$ cat src/rtl/onetwo_stream_demux_pkg.sv
// Shared definitions for the 1:2 stream demultiplexer: FSM state encoding
// and default data/counter widths.
package onetwo_stream_demux_pkg;

  localparam int DEF_WIDTH = 4;
  localparam int DEF_CNT_W = 8;

  typedef enum logic {
    ST_IDLE = 1'b0,
    ST_LOCK = 1'b1
  } state_t;

endpackage

$ cat src/rtl/onetwo_stream_demux_out_slot.sv
// One-entry output register slice: a load fills the slot, a consumer ready
// empties it, and a simultaneous drain and load keeps it full without a bubble.
module onetwo_stream_demux_out_slot #(
  parameter int WIDTH = 4
) (
  input  logic             clk,
  input  logic             rst,
  input  logic             load,
  input  logic [WIDTH-1:0] load_data,
  input  logic             load_last,
  input  logic             ready,
  output logic             valid,
  output logic [WIDTH-1:0] data,
  output logic             last
);

  // data/last only change on a load, so they stay stable while stalled
  always_ff @(posedge clk) begin
    if (rst) begin
      valid <= 1'b0;
      data  <= '0;
      last  <= 1'b0;
    end else if (load) begin
      valid <= 1'b1;
      data  <= load_data;
      last  <= load_last;
    end else if (ready) begin
      valid <= 1'b0;
    end
  end

endmodule

$ cat src/rtl/onetwo_stream_demux.sv
// Registered 1:2 stream demultiplexer: routes a valid/ready stream to port 0
// or 1 by in_sel, holding the route for a whole packet, with per-port packet counters.
module onetwo_stream_demux
  import onetwo_stream_demux_pkg::*;
#(
  parameter int WIDTH = DEF_WIDTH,
  parameter int CNT_W = DEF_CNT_W
) (
  input  logic             clk,
  input  logic             rst,
  input  logic [WIDTH-1:0] in_data,
  input  logic             in_valid,
  input  logic             in_last,
  input  logic             in_sel,
  output logic             in_ready,
  output logic [WIDTH-1:0] out0_data,
  output logic             out0_valid,
  output logic             out0_last,
  input  logic             out0_ready,
  output logic [WIDTH-1:0] out1_data,
  output logic             out1_valid,
  output logic             out1_last,
  input  logic             out1_ready,
  output logic             busy,
  output logic [CNT_W-1:0] pkt_cnt0,
  output logic [CNT_W-1:0] pkt_cnt1
);

  state_t state_q, state_d;
  logic   lock_sel_q, lock_sel_d;
  logic   route, accept, load0, load1, inc0, inc1;

  // in_sel only matters on the first beat; later beats follow the locked port
  assign route    = (state_q == ST_IDLE) ? in_sel : lock_sel_q;
  assign in_ready = route ? (!out1_valid || out1_ready) : (!out0_valid || out0_ready);
  assign accept   = in_valid && in_ready;
  assign load0    = accept && !route;
  assign load1    = accept && route;
  assign busy     = (state_q == ST_LOCK);

  always_ff @(posedge clk) begin
    if (rst) begin
      state_q    <= ST_IDLE;
      lock_sel_q <= 1'b0;
    end else begin
      state_q    <= state_d;
      lock_sel_q <= lock_sel_d;
    end
  end

  always_comb begin
    state_d    = state_q;
    lock_sel_d = lock_sel_q;
    inc0       = 1'b0;
    inc1       = 1'b0;
    if (accept) begin
      if (in_last) begin
        state_d = ST_IDLE;
        inc0    = !route;
        inc1    = route;
      end else if (state_q == ST_IDLE) begin
        state_d    = ST_LOCK;
        lock_sel_d = in_sel;
      end
    end
  end

  always_ff @(posedge clk) begin
    if (rst) begin
      pkt_cnt0 <= '0;
      pkt_cnt1 <= '0;
    end else begin
      if (inc0) pkt_cnt0 <= pkt_cnt0 + CNT_W'(1);
      if (inc1) pkt_cnt1 <= pkt_cnt1 + CNT_W'(1);
    end
  end

  onetwo_stream_demux_out_slot #(.WIDTH(WIDTH)) u_slot0 (
    .clk       (clk),
    .rst       (rst),
    .load      (load0),
    .load_data (in_data),
    .load_last (in_last),
    .ready     (out0_ready),
    .valid     (out0_valid),
    .data      (out0_data),
    .last      (out0_last)
  );

  onetwo_stream_demux_out_slot #(.WIDTH(WIDTH)) u_slot1 (
    .clk       (clk),
    .rst       (rst),
    .load      (load1),
    .load_data (in_data),
    .load_last (in_last),
    .ready     (out1_ready),
    .valid     (out1_valid),
    .data      (out1_data),
    .last      (out1_last)
  );

endmodule

$ cat config.mk
export PLATFORM = asap7
export DESIGN_NAME = onetwo_stream_demux
export DESIGN_NICKNAME = d
export VERILOG_FILES = /design/src/rtl/onetwo_stream_demux_pkg.sv /design/src/rtl/onetwo_stream_demux_out_slot.sv /design/src/rtl/onetwo_stream_demux.sv
export SDC_FILE = /design/constraint.sdc
export NUM_CORES = 1
export LEC_CHECK = 0
export ABC_AREA = 0
export BUFFER_PORTS_ARGS = -buffer_cell BUFx2_ASAP7_75t_R
export CORE_MARGIN = 1
export CORE_UTILIZATION = 49
export CORNER = BC
export CTS_CLUSTER_DIAMETER = 10
export DETAILED_ROUTE_END_ITERATION = 10
export PLACE_DENSITY = 0.77
export SLEW_MARGIN = 0
export SYNTH_ARGS = -nofsm -noshare
export SYNTH_HDL_FRONTEND = slang
export SYNTH_HIERARCHICAL = 1
export SYNTH_MINIMUM_KEEP_SIZE = 0
export SYNTH_SLANG_ARGS = --single-unit
$ cat constraint.sdc
# times in ps, capacitances in fF
create_clock -name clk -period 155 [get_ports clk]
set_input_delay 15.5 -clock clk [delete_from_list [all_inputs] [get_ports clk]]
set_output_delay 15.5 -clock clk [all_outputs]
set_load 5 [all_outputs]
==> metrics.md, run 1 <==
| Metric | Value |
|---|---|
| DRC Markers | `0` |
| Crit Path Class | `reg -> out` |
| Async S/R FF share, synth | `0%` |
| First-pass GRT wire length | `799 um` |
| Slowest Stage Delay on Critical Path | `48 ps` |
| Synth-to-layout area growth | `31.9%` |
| Startpoint Class | `flop` |
| Vias | `1914` |
| Post-DR wirelength/cell | `1.54 um` |
| CTS Sinks | `30` |
| Gr ovfl total | `0` |
| Nets | `270` |
| HP Class | `in -> reg` |
| Required @ worst endpoint | `140 ps` |
| Skew final | `2.43 ps` |
| Register area share after synthesis | `36.8%` |
| Vias/cell | `6.21` |
| Final Max Slew Viols | `0` |
| Final Critical Period | `189 ps` |
| Worst path cell trace | `OR2x2, OA211x2, AO21x2, BUFx6f` |
| # placed instances | `293` |
| Mapped Nets | `203` |
| I/O pins | `41` |
| Final WL | `~470 um` |
| Die span in x | `8.97 um` |
| Worst path bufs/invs | `1` |
| Vias in the first global route | `approximately 1.9k` |
| Peak Freq | `around 5300 MHz` |
| Critical path's top delay family | `compound AO/OA/AOI/OAI gates` |
| Ant diodes | `0` |
| H-tree levels | `2` |
| Warnings, synthesis | `34` |
| Final Hold Vio Count | `0` |
| Layout filler cell count | `between 200 and 300` |
| Starting density of the core | `51.0%` |
| Gate Count Post-Synth | `192` |
| Die area | `80.4 um2` |
| CTS Buffer Depth | `2` |
| Endpoints failing setup | `29` |
| Top FF cell, synth | `DFFHQNx1` |
| Worst-margin pin slew | `~50 ps` |
| Failing checks | `negative setup slack` |
| Fin crit share | `122%` |
| Crit Path Max Fanout | `4` |
| PD cells | `around 20000 mW/mm2` |
| Status | `finished with violations` |
| Share of cells above drive strength 1 | `48.1%` |
| Final WS setup | `-34.0 ps` |
| Clock root buffer | `BUFx2` |
| Worst-skew pair later-pin latency | `around 36 ps` |
| Area of the multi-input gates | `around 13 um2` |
| Most frequent cells in the layout | `BUFx2 (46), INVx1 (37), DFFHQNx1 (30), BUFx3 (20), NOR2x1 (14)` |
| #FFs+latches synth | `30` |
| P_leak | `20.6 nW` |
| Syn Area/Cell | `approximately 0.12 um2` |
| Register area | `8.75 um2` |
| Synth Cell Area | `23.8 um2` |
| Clock transition at path regs | `20 ps` |
| Remaining antenna violation count | `0` |
| CTS Buf Count | `5` |
| PortBufs | `40` |
| Slowest-stage cell, CP | `DFFHQNx1` |
| Max VDD drop | `3.89 mV` |
| RSZ-0062 raised after global routing | `true` |
| Critical path endpoint category | `output port` |
| DR iter-0 viols | `22` |
| Die Span Y | `8.97 um` |
| TritonCTS clock tree | `built` |
| Pwr Total | `about 0.63 mW` |
| Pin count of the biggest net entering global routing | `14` |
| Detailed Routing Iterations Pass 1 | `3` |
| Routability congestion estimate from global placement | `0.521` |
| Total track usage | `7.87%` |
| Non-Filler Instances | `roughly 310` |
| Commonest non-fill, non-tap cell in the layout | `BUFx2` |
| DP Wirelength | `about 350 um` |
| Max cap viols | `0` |
| Post-synthesis cell type count | `31` |
| Core Footprint | `about 47 um2` |
| Slew HR | `84.7%` |
| Arrival @ worst endpoint | `between 150 and 200 ps` |
| Cell row count | `25` |
-- cell type report --
class                           count  share of cell area (%)
Clock buffer                        6                    1.53
Inverter                           40                    5.71
Multi-Input combinational cell    116                    42.8
Sequential cell                    30                    27.9
Tap cell                           50                    4.64
Timing Repair Buffer               66                    17.4
-- what timing repair did --
item	4_1_cts	5_1_grt
setup endpoints to repair	14	31
endpoints found under the hold margin	3	0
cloned	2	0
setup buffers	5	1
pin swaps	13	10
resized for setup	16	4
hold buffers	2	0
-- through the flow --
stage               setup WS [ps]  instance area [um2]  setup TNS (ps)  util [%]  hold slack (ps)
finish                      -34.0                 31.4            -364      67.3             2.57
global route                -38.3                 31.4            -434      67.3            0.292
CTS                         -36.3                 31.3            -336      67.2             1.48
detailed placement          -11.7                 29.4            -105      63.1             39.6
global placement            -9.26                 29.4           -82.5      63.1             39.4
floorplan                   -15.1                 24.1            -101         -             25.2
-- synthesized netlist by cell type, types with 4 or more instances --
master    count  share of area, %
DFFHQNx1     30                37
AND2x2       12               4.4
OR5x1         4               2.0
INVx1        39               7.2
AOI21x1       4               2.0
OR3x1         7               2.6
OR2x2         5               1.8
AO31x2        5               4.9
OA211x2       4               2.0
NAND2x1       4               1.5
OR4x1         4               1.7
NOR2x1       16               5.9
AND3x1       10               3.7
AO21x1        9               3.3
OA21x2       13               5.6
-- where the power goes --
part | internal [mW] | switching (mW) | leakage [nW]
clock | 0.0591 | 0.0948 | 0.304
sequential | 0.305 | 0.00867 | 4.92
combinational | 0.0711 | 0.0869 | 15.4
-- sequential cells by signal, summed over array words and instances, names as in the netlist --
| register | count |
|---|---|
| u_slot1/data | 4 |
| pkt_cnt0 | 8 |
| u_slot0/valid | 1 |
| u_slot1/valid | 1 |
| u_slot0/data | 4 |
| lock_sel_q | 1 |
| u_slot0/last | 1 |
| pkt_cnt1 | 8 |
| busy | 1 |
| u_slot1/last | 1 |
-- tightest hold or removal path, cell delays in order --
cell and delay [ps]:
BUFx2 12, NOR2x1 7, OA21x2 16
-- kinds of logic after synthesis --
group	after synthesis	synth area share (%)
AOI/OAI and AO/OA	45	24.4
buffers and inverters	47	10.7
and+or+nand+nor	70	28.1
DFF	30	36.8
-- metal layers --
metal | global-route usage [%] | share of wire (%) | routed length (um)
M3 | 15.3 | 47 | 223
M5 | 2.86 | 4.4 | 21
M7 | 0 | 0 | 0
M6 | 0 | 0 | 0
M2 | 16.8 | 38 | 182
M4 | 3.46 | 9.7 | 46
-- worst paths after layout --
path / start / endpoint / slack (ps) / cells past startpoint
max: busy$_SDFFE_PP0P_ / in_ready / -34 / 4
min: out0_ready / u_slot0/valid$_SDFFE_PP0P_ / 3 / 3
max reg2reg: busy$_SDFFE_PP0P_ / u_slot0/data[1]$_SDFFE_PP0P_ / -24 / 7
min reg2reg: pkt_cnt1[2]$_SDFFE_PP0P_ / pkt_cnt1[2]$_SDFFE_PP0P_ / 41 / 1
Note: power is estimated with default switching activity, not from simulation.
==> run 2, diff against run 1 <==
--- a/config.mk
+++ b/config.mk
@@ -5,14 +5,14 @@
 export SDC_FILE = /design/constraint.sdc
 export NUM_CORES = 1
 export LEC_CHECK = 0
-export ABC_AREA = 0
+export ABC_AREA = 1
 export BUFFER_PORTS_ARGS = -buffer_cell BUFx2_ASAP7_75t_R
 export CORE_MARGIN = 1
-export CORE_UTILIZATION = 49
+export CORE_UTILIZATION = 51
 export CORNER = BC
 export CTS_CLUSTER_DIAMETER = 10
 export DETAILED_ROUTE_END_ITERATION = 10
-export PLACE_DENSITY = 0.77
+export PLACE_DENSITY = 0.78
 export SLEW_MARGIN = 0
 export SYNTH_ARGS = -nofsm -noshare
 export SYNTH_HDL_FRONTEND = slang
==> metrics.md, run 2 <==
| Metric | Value |
|---|---|
| Worst-skew pair later-pin latency | `37 ps (about the same)` |
| Slowest-stage cell, CP | `DFFHQNx1` |
| Biggest regs | `pkt_cnt0 (8), pkt_cnt1 (8)` |
| DR iter-0 viols | `8 (-64%)` |
| Skew final | `2.80 ps (+0.370 ps)` |
| Synth-to-layout area growth | `29.6%` |
| Top post-synthesis cells by count | `INVx1 (45), NAND2x1 (45), DFFHQNx1 (30), NOR2x2 (23), NOR2x1 (22)` |
| Status | `finished with violations` |
| Routability congestion estimate from global placement | `0.512 (-1.8%)` |
| XOR/XNOR Fraction of Synth Area | `5.02% (+5.0 points)` |
| Async S/R FF share, synth | `0% (unchanged)` |
| Layout filler cell count | `289 (+13%)` |
| Remaining antenna violation count | `0 (unchanged)` |
| #FFs+latches synth | `30 (unchanged)` |
| Final core utilization | `68.6% (+1.3 points)` |
| P_sw | `0.242 mW (+27%)` |
| Pint | `0.576 mW (+32%)` |
| Post-synthesis cell type count | `22 (-29%)` |
| Max VDD drop | `5.32 mV (+37%)` |
| Largest family of logic cells by synthesized area | `simple AND/OR/NAND/NOR gates` |
| Cell row count | `27 (+8.0%)` |
| RSZ-0062 raised after global routing | `true` |
| Share of Yosys cell area claimed by the top area cell type | `30.4% (-6.3 points)` |
| Gate Count Post-Synth | `235 (+22%)` |
| Starting density of the core | `52.9% (+1.9 points)` |
| Most frequent cells in the layout | `BUFx2 (52), NAND2x1 (44), INVx1 (43), DFFHQNx1 (30), BUFx3 (28)` |
| Critical path endpoint category | `output port` |
| Pin count of the biggest net entering global routing | `12 (-2)` |
| Synth area leaders | `DFFHQNx1 (30%), NAND2x1 (14%), NOR2x2 (12%)` |
| Worst path bufs/invs | `3 (+2)` |
| TritonCTS clock tree | `built` |
| Warnings, synthesis | `34 (unchanged)` |
| DP Wirelength | `364 um (+5.0%)` |
| Syn Area/Cell | `0.122 um2 (-1.3%)` |
| # placed instances | `349 (+19%)` |
| CP most frequent cell | `BUFx3` |
| Vias in the first global route | `1978 (+5.0%)` |
| Reg power frac | `38.2% (-12 points)` |
| Die Span Y | `9.51 um (+6.0%)` |
| Detailed Routing Iterations Pass 1 | `2 (-1)` |
| Die area | `90.4 um2 (+12%)` |
| Ant diodes | `0 (unchanged)` |
| H-tree levels | `2 (unchanged)` |
| Register area | `8.75 um2 (unchanged)` |
| CTS Buf Count | `5 (unchanged)` |
| Register area share after synthesis | `30.4% (-6.3 points)` |
| Slowest Stage Delay on Critical Path | `40 ps (-8 ps)` |
| CTS Sinks | `30 (unchanged)` |
| Endpoints failing setup | `30 (+3.4%)` |
| Total Neg Setup Slack | `-405 ps (-41.2 ps)` |
| Final Max Slew Viols | `0 (unchanged)` |
| I/O pins | `41 (unchanged)` |
| Mapped Nets | `246 (+21%)` |
| Arrival @ worst endpoint | `160 ps (-14 ps)` |
| Core Footprint | `54.3 um2 (+16%)` |
| Commonest non-fill, non-tap cell in the layout | `BUFx2` |
| Post-synthesis adder-cell area fraction | `0% (unchanged)` |
| CTS Buffer Depth | `2 (unchanged)` |
| Worst-margin pin slew | `65.6 ps (+16.6 ps)` |
| Final Critical Period | `175 ps (-13.6 ps)` |
| Clock transition at path regs | `23 ps (+3 ps)` |
| Gr ovfl total | `0 (unchanged)` |
| Sw Share | `29.6% (-0.82 points)` |
| Compound-Gate Fraction of Synth Area | `16.5% (-7.9 points)` |
| Die span in x | `9.51 um (+6.0%)` |
| Crit Path Class | `reg -> out` |
| Worst path cell trace | `BUFx6f, AND2x4, OAI21x1, BUFx3, NAND2x1, BUFx3` |
| HP Class | `in -> reg` |
| WL M4 | `41 um (-11%)` |
| Total track usage | `6.76% (-1.1 points)` |
| Top FF cell, synth | `DFFHQNx1` |
| Fin crit share | `113% (-8.8 points)` |
| Clock power frac | `36.3% (+12 points)` |
| Final WS setup | `-20.4 ps (+13.6 ps)` |
| M3 wire length | `212 um (-4.9%)` |
| Vias | `1927 (+0.68%)` |
| Peak Freq | `5700 MHz (+7.8%)` |
| Share of cells above drive strength 1 | `42.8% (-5.3 points)` |
| PortBufs | `40 (unchanged)` |
| Clock root buffer | `BUFx2` |
| Vias/cell | `5.18 (-17%)` |
| Post-synthesis simple-gate area fraction | `35.5% (+7.4 points)` |
| Crit Path Max Fanout | `6 (+2)` |
| Placement Setup Slack | `-15.5 ps (-3.87 ps)` |
| Required @ worst endpoint | `140 ps (about the same)` |
| Area of the multi-input gates | `16.5 um2 (+23%)` |
| Slew HR | `79.5% (-5.2 points)` |
| PD cells | `22000 mW/mm2 (+10%)` |
| Synth Cell Area | `28.8 um2 (+21%)` |
| Logic gate share of total power | `25.5% (+0.2 points)` |
| P_leak | `24.4 nW (+19%)` |
| DRC Markers | `0 (unchanged)` |
| Failing checks | `negative setup slack` |
| Final WL | `457 um (-3.6%)` |
| Nets | `328 (+21%)` |
| First-pass GRT wire length | `789 um (-1.3%)` |
| Max cap viols | `0 (unchanged)` |
| Wl on M2 | `183 um (+0.55%)` |
| Final Hold Vio Count | `0 (unchanged)` |
| Post-DR wirelength/cell | `1.23 um (-20%)` |
| Area leader, netlist | `DFFHQNx1` |
| Critical path's top delay family | `buffers and inverters` |
| Startpoint Class | `flop` |
| Non-Filler Instances | `372 (+21%)` |
## run 2: changes by cell type in the layout (fill, tap and decap cells not counted), sizes merged, moves of 11 or more
cell / previous run / this run
INV: 40 / 51
AND2: 13 / 2
AOI21: 4 / 20
NOR2: 16 / 45
BUF: 72 / 88
OA21: 13 / 2
OAI21: 3 / 19
NAND2: 5 / 47
## run 2: power groups by stage
stage	registers (mW)	clock network, mW	logic [mW]
floorplan	0.325	0	0.146
global placement	0.324	0	0.191
detailed placement	0.325	0	0.192
CTS	0.313	0.302	0.209
global route	0.313	0.310	0.217
finish	0.312	0.297	0.209
## run 2: final cells by class
| cell class | count | share of cell area, % |
|---|---|---|
| clock buffer | 8 | 3.09 |
| inverter | 51 | 7.20 |
| multi-input combinational | 149 | 44.3 |
| sequential | 30 | 23.5 |
| tap | 54 | 4.23 |
| timing repair buffer | 80 | 17.7 |
## run 2: stage by stage
stage | cell area, um2 | hold WS, ps | total power, mW
finish | 37.3 | 2.29 | 0.819
floorplan | 28.8 | 10.2 | 0.471
detailed placement | 34.7 | 32.3 | 0.516
CTS | 37.1 | 0.928 | 0.823
global placement | 34.7 | 32.2 | 0.515
global route | 37.3 | 1.06 | 0.840
## run 2: path summary, 6_finish.rpt
| check | from | end | slack, ps | depth (start not counted) |
|---|---|---|---|---|
| worst min register to register | pkt_cnt1[5]$_SDFFE_PP0P_ | pkt_cnt1[5]$_SDFFE_PP0P_ | 45 | 1 |
| worst max-delay path | busy$_SDFFE_PP0P_ | in_ready | -20 | 6 |
| worst max register to register | busy$_SDFFE_PP0P_ | pkt_cnt0[5]$_SDFFE_PP0P_ | -20 | 8 |
| worst min-delay path | rst | u_slot1/valid$_SDFFE_PP0P_ | 2 | 3 |
## run 2: logic make-up after synthesis
logic type,after synthesis
simple gates,99
buf+inv,56
compound gates,41
flops,30
xor+xnor,9
## run 2: routing by layer
| layer | global-route usage [%] | vias up | part of all wire [%] |
|---|---|---|---|
| M5 | 2.64 | 0 | 4.2 |
| M6 | 0 | 0 | 0 |
| M7 | 0 | - | 0 |
| M1 | - | 860 | - |
| M2 | 13.7 | 975 | 40 |
| M3 | 13.7 | 71 | 46 |
| M4 | 2.94 | 21 | 9.0 |
## run 2: worst min-delay path: stages
cell and delay [ps]:
BUFx2 10, BUFx2 19, AOI21x1 8
## run 2: repair_timing
| item | in CTS | in global routing |
|---|---|---|
| hold buffers | 8 | 0 |
| setup endpoints to repair | 29 | 31 |
| hold endpoints to repair | 12 | 0 |
| pin swaps | 31 | 4 |
| gates resized for setup | 3 | 1 |
| setup buffers | 6 | 1 |
| cloned | 0 | 0 |
==> run 3, diff against run 2 <==
--- a/config.mk
+++ b/config.mk
@@ -7,12 +7,14 @@
 export LEC_CHECK = 0
 export ABC_AREA = 1
 export BUFFER_PORTS_ARGS = -buffer_cell BUFx2_ASAP7_75t_R
+export CELL_PAD_IN_SITES_DETAIL_PLACEMENT = 0
+export CELL_PAD_IN_SITES_GLOBAL_PLACEMENT = 2
 export CORE_MARGIN = 1
-export CORE_UTILIZATION = 51
+export CORE_UTILIZATION = 32
 export CORNER = BC
 export CTS_CLUSTER_DIAMETER = 10
 export DETAILED_ROUTE_END_ITERATION = 10
-export PLACE_DENSITY = 0.78
+export PLACE_DENSITY_LB_ADDON = 0.1
 export SLEW_MARGIN = 0
 export SYNTH_ARGS = -nofsm -noshare
 export SYNTH_HDL_FRONTEND = slang
==> constraint.sdc (replaced) <==
# times in ps, capacitances in fF
create_clock -name clk -period 155 [get_ports clk]
set_input_delay 15.5 -clock clk [delete_from_list [all_inputs] [get_ports clk]]
set_output_delay 15.5 -clock clk [all_outputs]
set_load 2 [all_outputs]
==> metrics.md, run 3 (same netlist as run 2, synthesis figures left out) <==
| Metric | Value |
|---|---|
| Die span in x | `11.5 um (+21%)` |
| Die area | `132 um2 (+46%)` |
| First-pass GRT wire length | `873 um (+11%)` |
| H-tree levels | `2 (unchanged)` |
| Starting density of the core | `33.1% (-20 points)` |
| Pwr Total | `0.816 mW (-0.29%)` |
| Synth-to-layout area growth | `34.1%` |
| Final Max Slew Viols | `0 (unchanged)` |
| Vias/cell | `4.95 (-4.4%)` |
| Final Hold Vio Count | `0 (unchanged)` |
| Clock root buffer | `BUFx2` |
| # placed instances | `369 (+5.7%)` |
| CTS Buf Count | `5 (unchanged)` |
| Peak Freq | `5750 MHz (+0.83%)` |
| Crit Path Class | `reg -> reg` |
| RSZ-0062 raised after global routing | `true` |
| Final WS setup | `-19.0 ps (+1.44 ps)` |
| Gr ovfl total | `0 (unchanged)` |
| Commonest non-fill, non-tap cell in the layout | `BUFx2` |
| PortBufs | `40 (unchanged)` |
| Clock power frac | `36.7% (+0.4 points)` |
| Total track usage | `5.16% (-1.6 points)` |
| Pin count of the biggest net entering global routing | `11 (-1)` |
| Final WL | `512 um (+12%)` |
| Failing checks | `negative setup slack` |
| Nets | `335 (+2.1%)` |
| I/O pins | `41 (unchanged)` |
| DRC Markers | `0 (unchanged)` |
| Detailed Routing Iterations Pass 1 | `2 (unchanged)` |
| Critical path endpoint category | `flop` |
| Skew final | `3.03 ps (+0.221 ps)` |
| P_leak | `25.6 nW (+4.8%)` |
| PD cells | `21200 mW/mm2 (-3.6%)` |
| Share of cells above drive strength 1 | `44.3% (+1.5 points)` |
| P_sw | `0.233 mW (-3.8%)` |
| Vias in the first global route | `1952 (-1.3%)` |
| Vias | `1947 (+1.0%)` |
| Remaining antenna violation count | `0 (unchanged)` |
| CTS Buffer Depth | `2 (unchanged)` |
| Core Footprint | `86.8 um2 (+60%)` |
| Non-Filler Instances | `393 (+5.6%)` |
| Arrival @ worst endpoint | `204 ps (+44 ps)` |
| Required @ worst endpoint | `185 ps (+45 ps)` |
| Worst-skew pair later-pin latency | `38 ps (about the same)` |
| Ant diodes | `0 (unchanged)` |
| Cell row count | `34 (+26%)` |
| Max VDD drop | `5.37 mV (+0.79%)` |
| Final Critical Period | `174 ps (-1.44 ps)` |
| Startpoint Class | `flop` |
| DP Wirelength | `414 um (+14%)` |
| TritonCTS clock tree | `built` |
| Most frequent cells in the layout | `BUFx2 (50), INVx1 (45), NAND2x1 (45), BUFx3 (35), DFFHQNx1 (29)` |
| Biggest regs | `pkt_cnt0 (8), pkt_cnt1 (8)` |
| Slew HR | `80.0% (+0.55 points)` |
| Die Span Y | `11.5 um (+21%)` |
| Reg power frac | `38.2% (about the same)` |
| CTS Sinks | `30 (unchanged)` |
| HP Class | `in -> reg` |
| Logic gate share of total power | `25.0% (-0.5 points)` |
| Worst-margin pin slew | `63.9 ps (-1.75 ps)` |
| Pint | `0.583 mW (+1.2%)` |
| Status | `finished with violations` |
| Routability congestion estimate from global placement | `0.524 (+2.3%)` |
| Max cap viols | `0 (unchanged)` |
| Crit Path Max Fanout | `7 (+1)` |
| Endpoints failing setup | `32 (+6.7%)` |
| Post-DR wirelength/cell | `1.30 um (+6.0%)` |
| Fin Hold WS | `4.16 ps (+1.88 ps)` |
| DR iter-0 viols | `5 (-3)` |
| Fin crit share | `112% (-0.93 points)` |
| Clock transition at path regs | `24 ps (about the same)` |
| Sw Share | `28.6% (-1.0 points)` |
[run 3: stage by stage]
stage | setup TNS (ps) | area, um2 | utilization (%) | worst slack (ps)
2_1_floorplan | -283 | 28.8 | - | -18.4
6_report | -474 | 38.5 | 44.4 | -19.0
3_5_place_dp | -301 | 35.8 | 41.3 | -15.7
3_3_place_gp | -294 | 35.8 | 41.3 | -15.2
5_1_grt | -683 | 38.5 | 44.4 | -25.4
4_1_cts | -450 | 38.4 | 44.3 | -18.1
[run 3: layout make-up]
cell class	count	area [um2]
tap	68	1.98
multi-input combinational	149	16.6
clock buffer	8	1.15
inverter	51	2.65
sequential	30	8.76
fill	532	48.2
timing repair buffer	87	7.36
[run 3: path summary, 6_finish.rpt]
kind,startpoint,endpoint,slack (ps),cells after the start
setup / recovery,busy$_SDFFE_PP0P_,u_slot1/data[0]$_SDFFE_PP0P_,-19,9
hold / removal,in_data[3],u_slot0/data[3]$_SDFFE_PP0P_,4,4
setup reg to reg,busy$_SDFFE_PP0P_,u_slot1/data[0]$_SDFFE_PP0P_,-19,9
hold reg to reg,pkt_cnt1[2]$_SDFFE_PP0P_,pkt_cnt1[2]$_SDFFE_PP0P_,48,2
[run 3: routing by layer]
layer	GRT usage (%)	part of all wire, %	routed length (um)
M2	11.7	46	236
M3	9.60	45	229
M4	2.10	4.9	25
M5	1.87	3.9	20
M6	0	0	0
M7	0	0	0
[run 3: timing repair]
item                       in CTS  in global routing
hold buffers                    7                  0
gates resized for setup         5                  2
setup endpoints to repair      29                 32
hold endpoints to repair       11                  0
setup buffers                   9                  0
pin swaps                      14                 13
[run 3: power by group through the flow]
stage	Sequential, mW	Combinational [mW]	Clock [mW]
6_report	0.312	0.204	0.300
5_1_grt	0.313	0.215	0.314
4_1_cts	0.312	0.205	0.306
3_5_place_dp	0.324	0.185	0
3_3_place_gp	0.324	0.185	0
2_1_floorplan	0.325	0.132	0
[run 3: critical path: stages (launching register included)]
cell	delay, ps
DFFHQNx1	40
BUFx6f	19
AND2x4	18
OAI21x1	15
BUFx3	16
NOR2x1	8
BUFx6f	20
INVx11	10
NOR2x2	9
NOR2x2	7
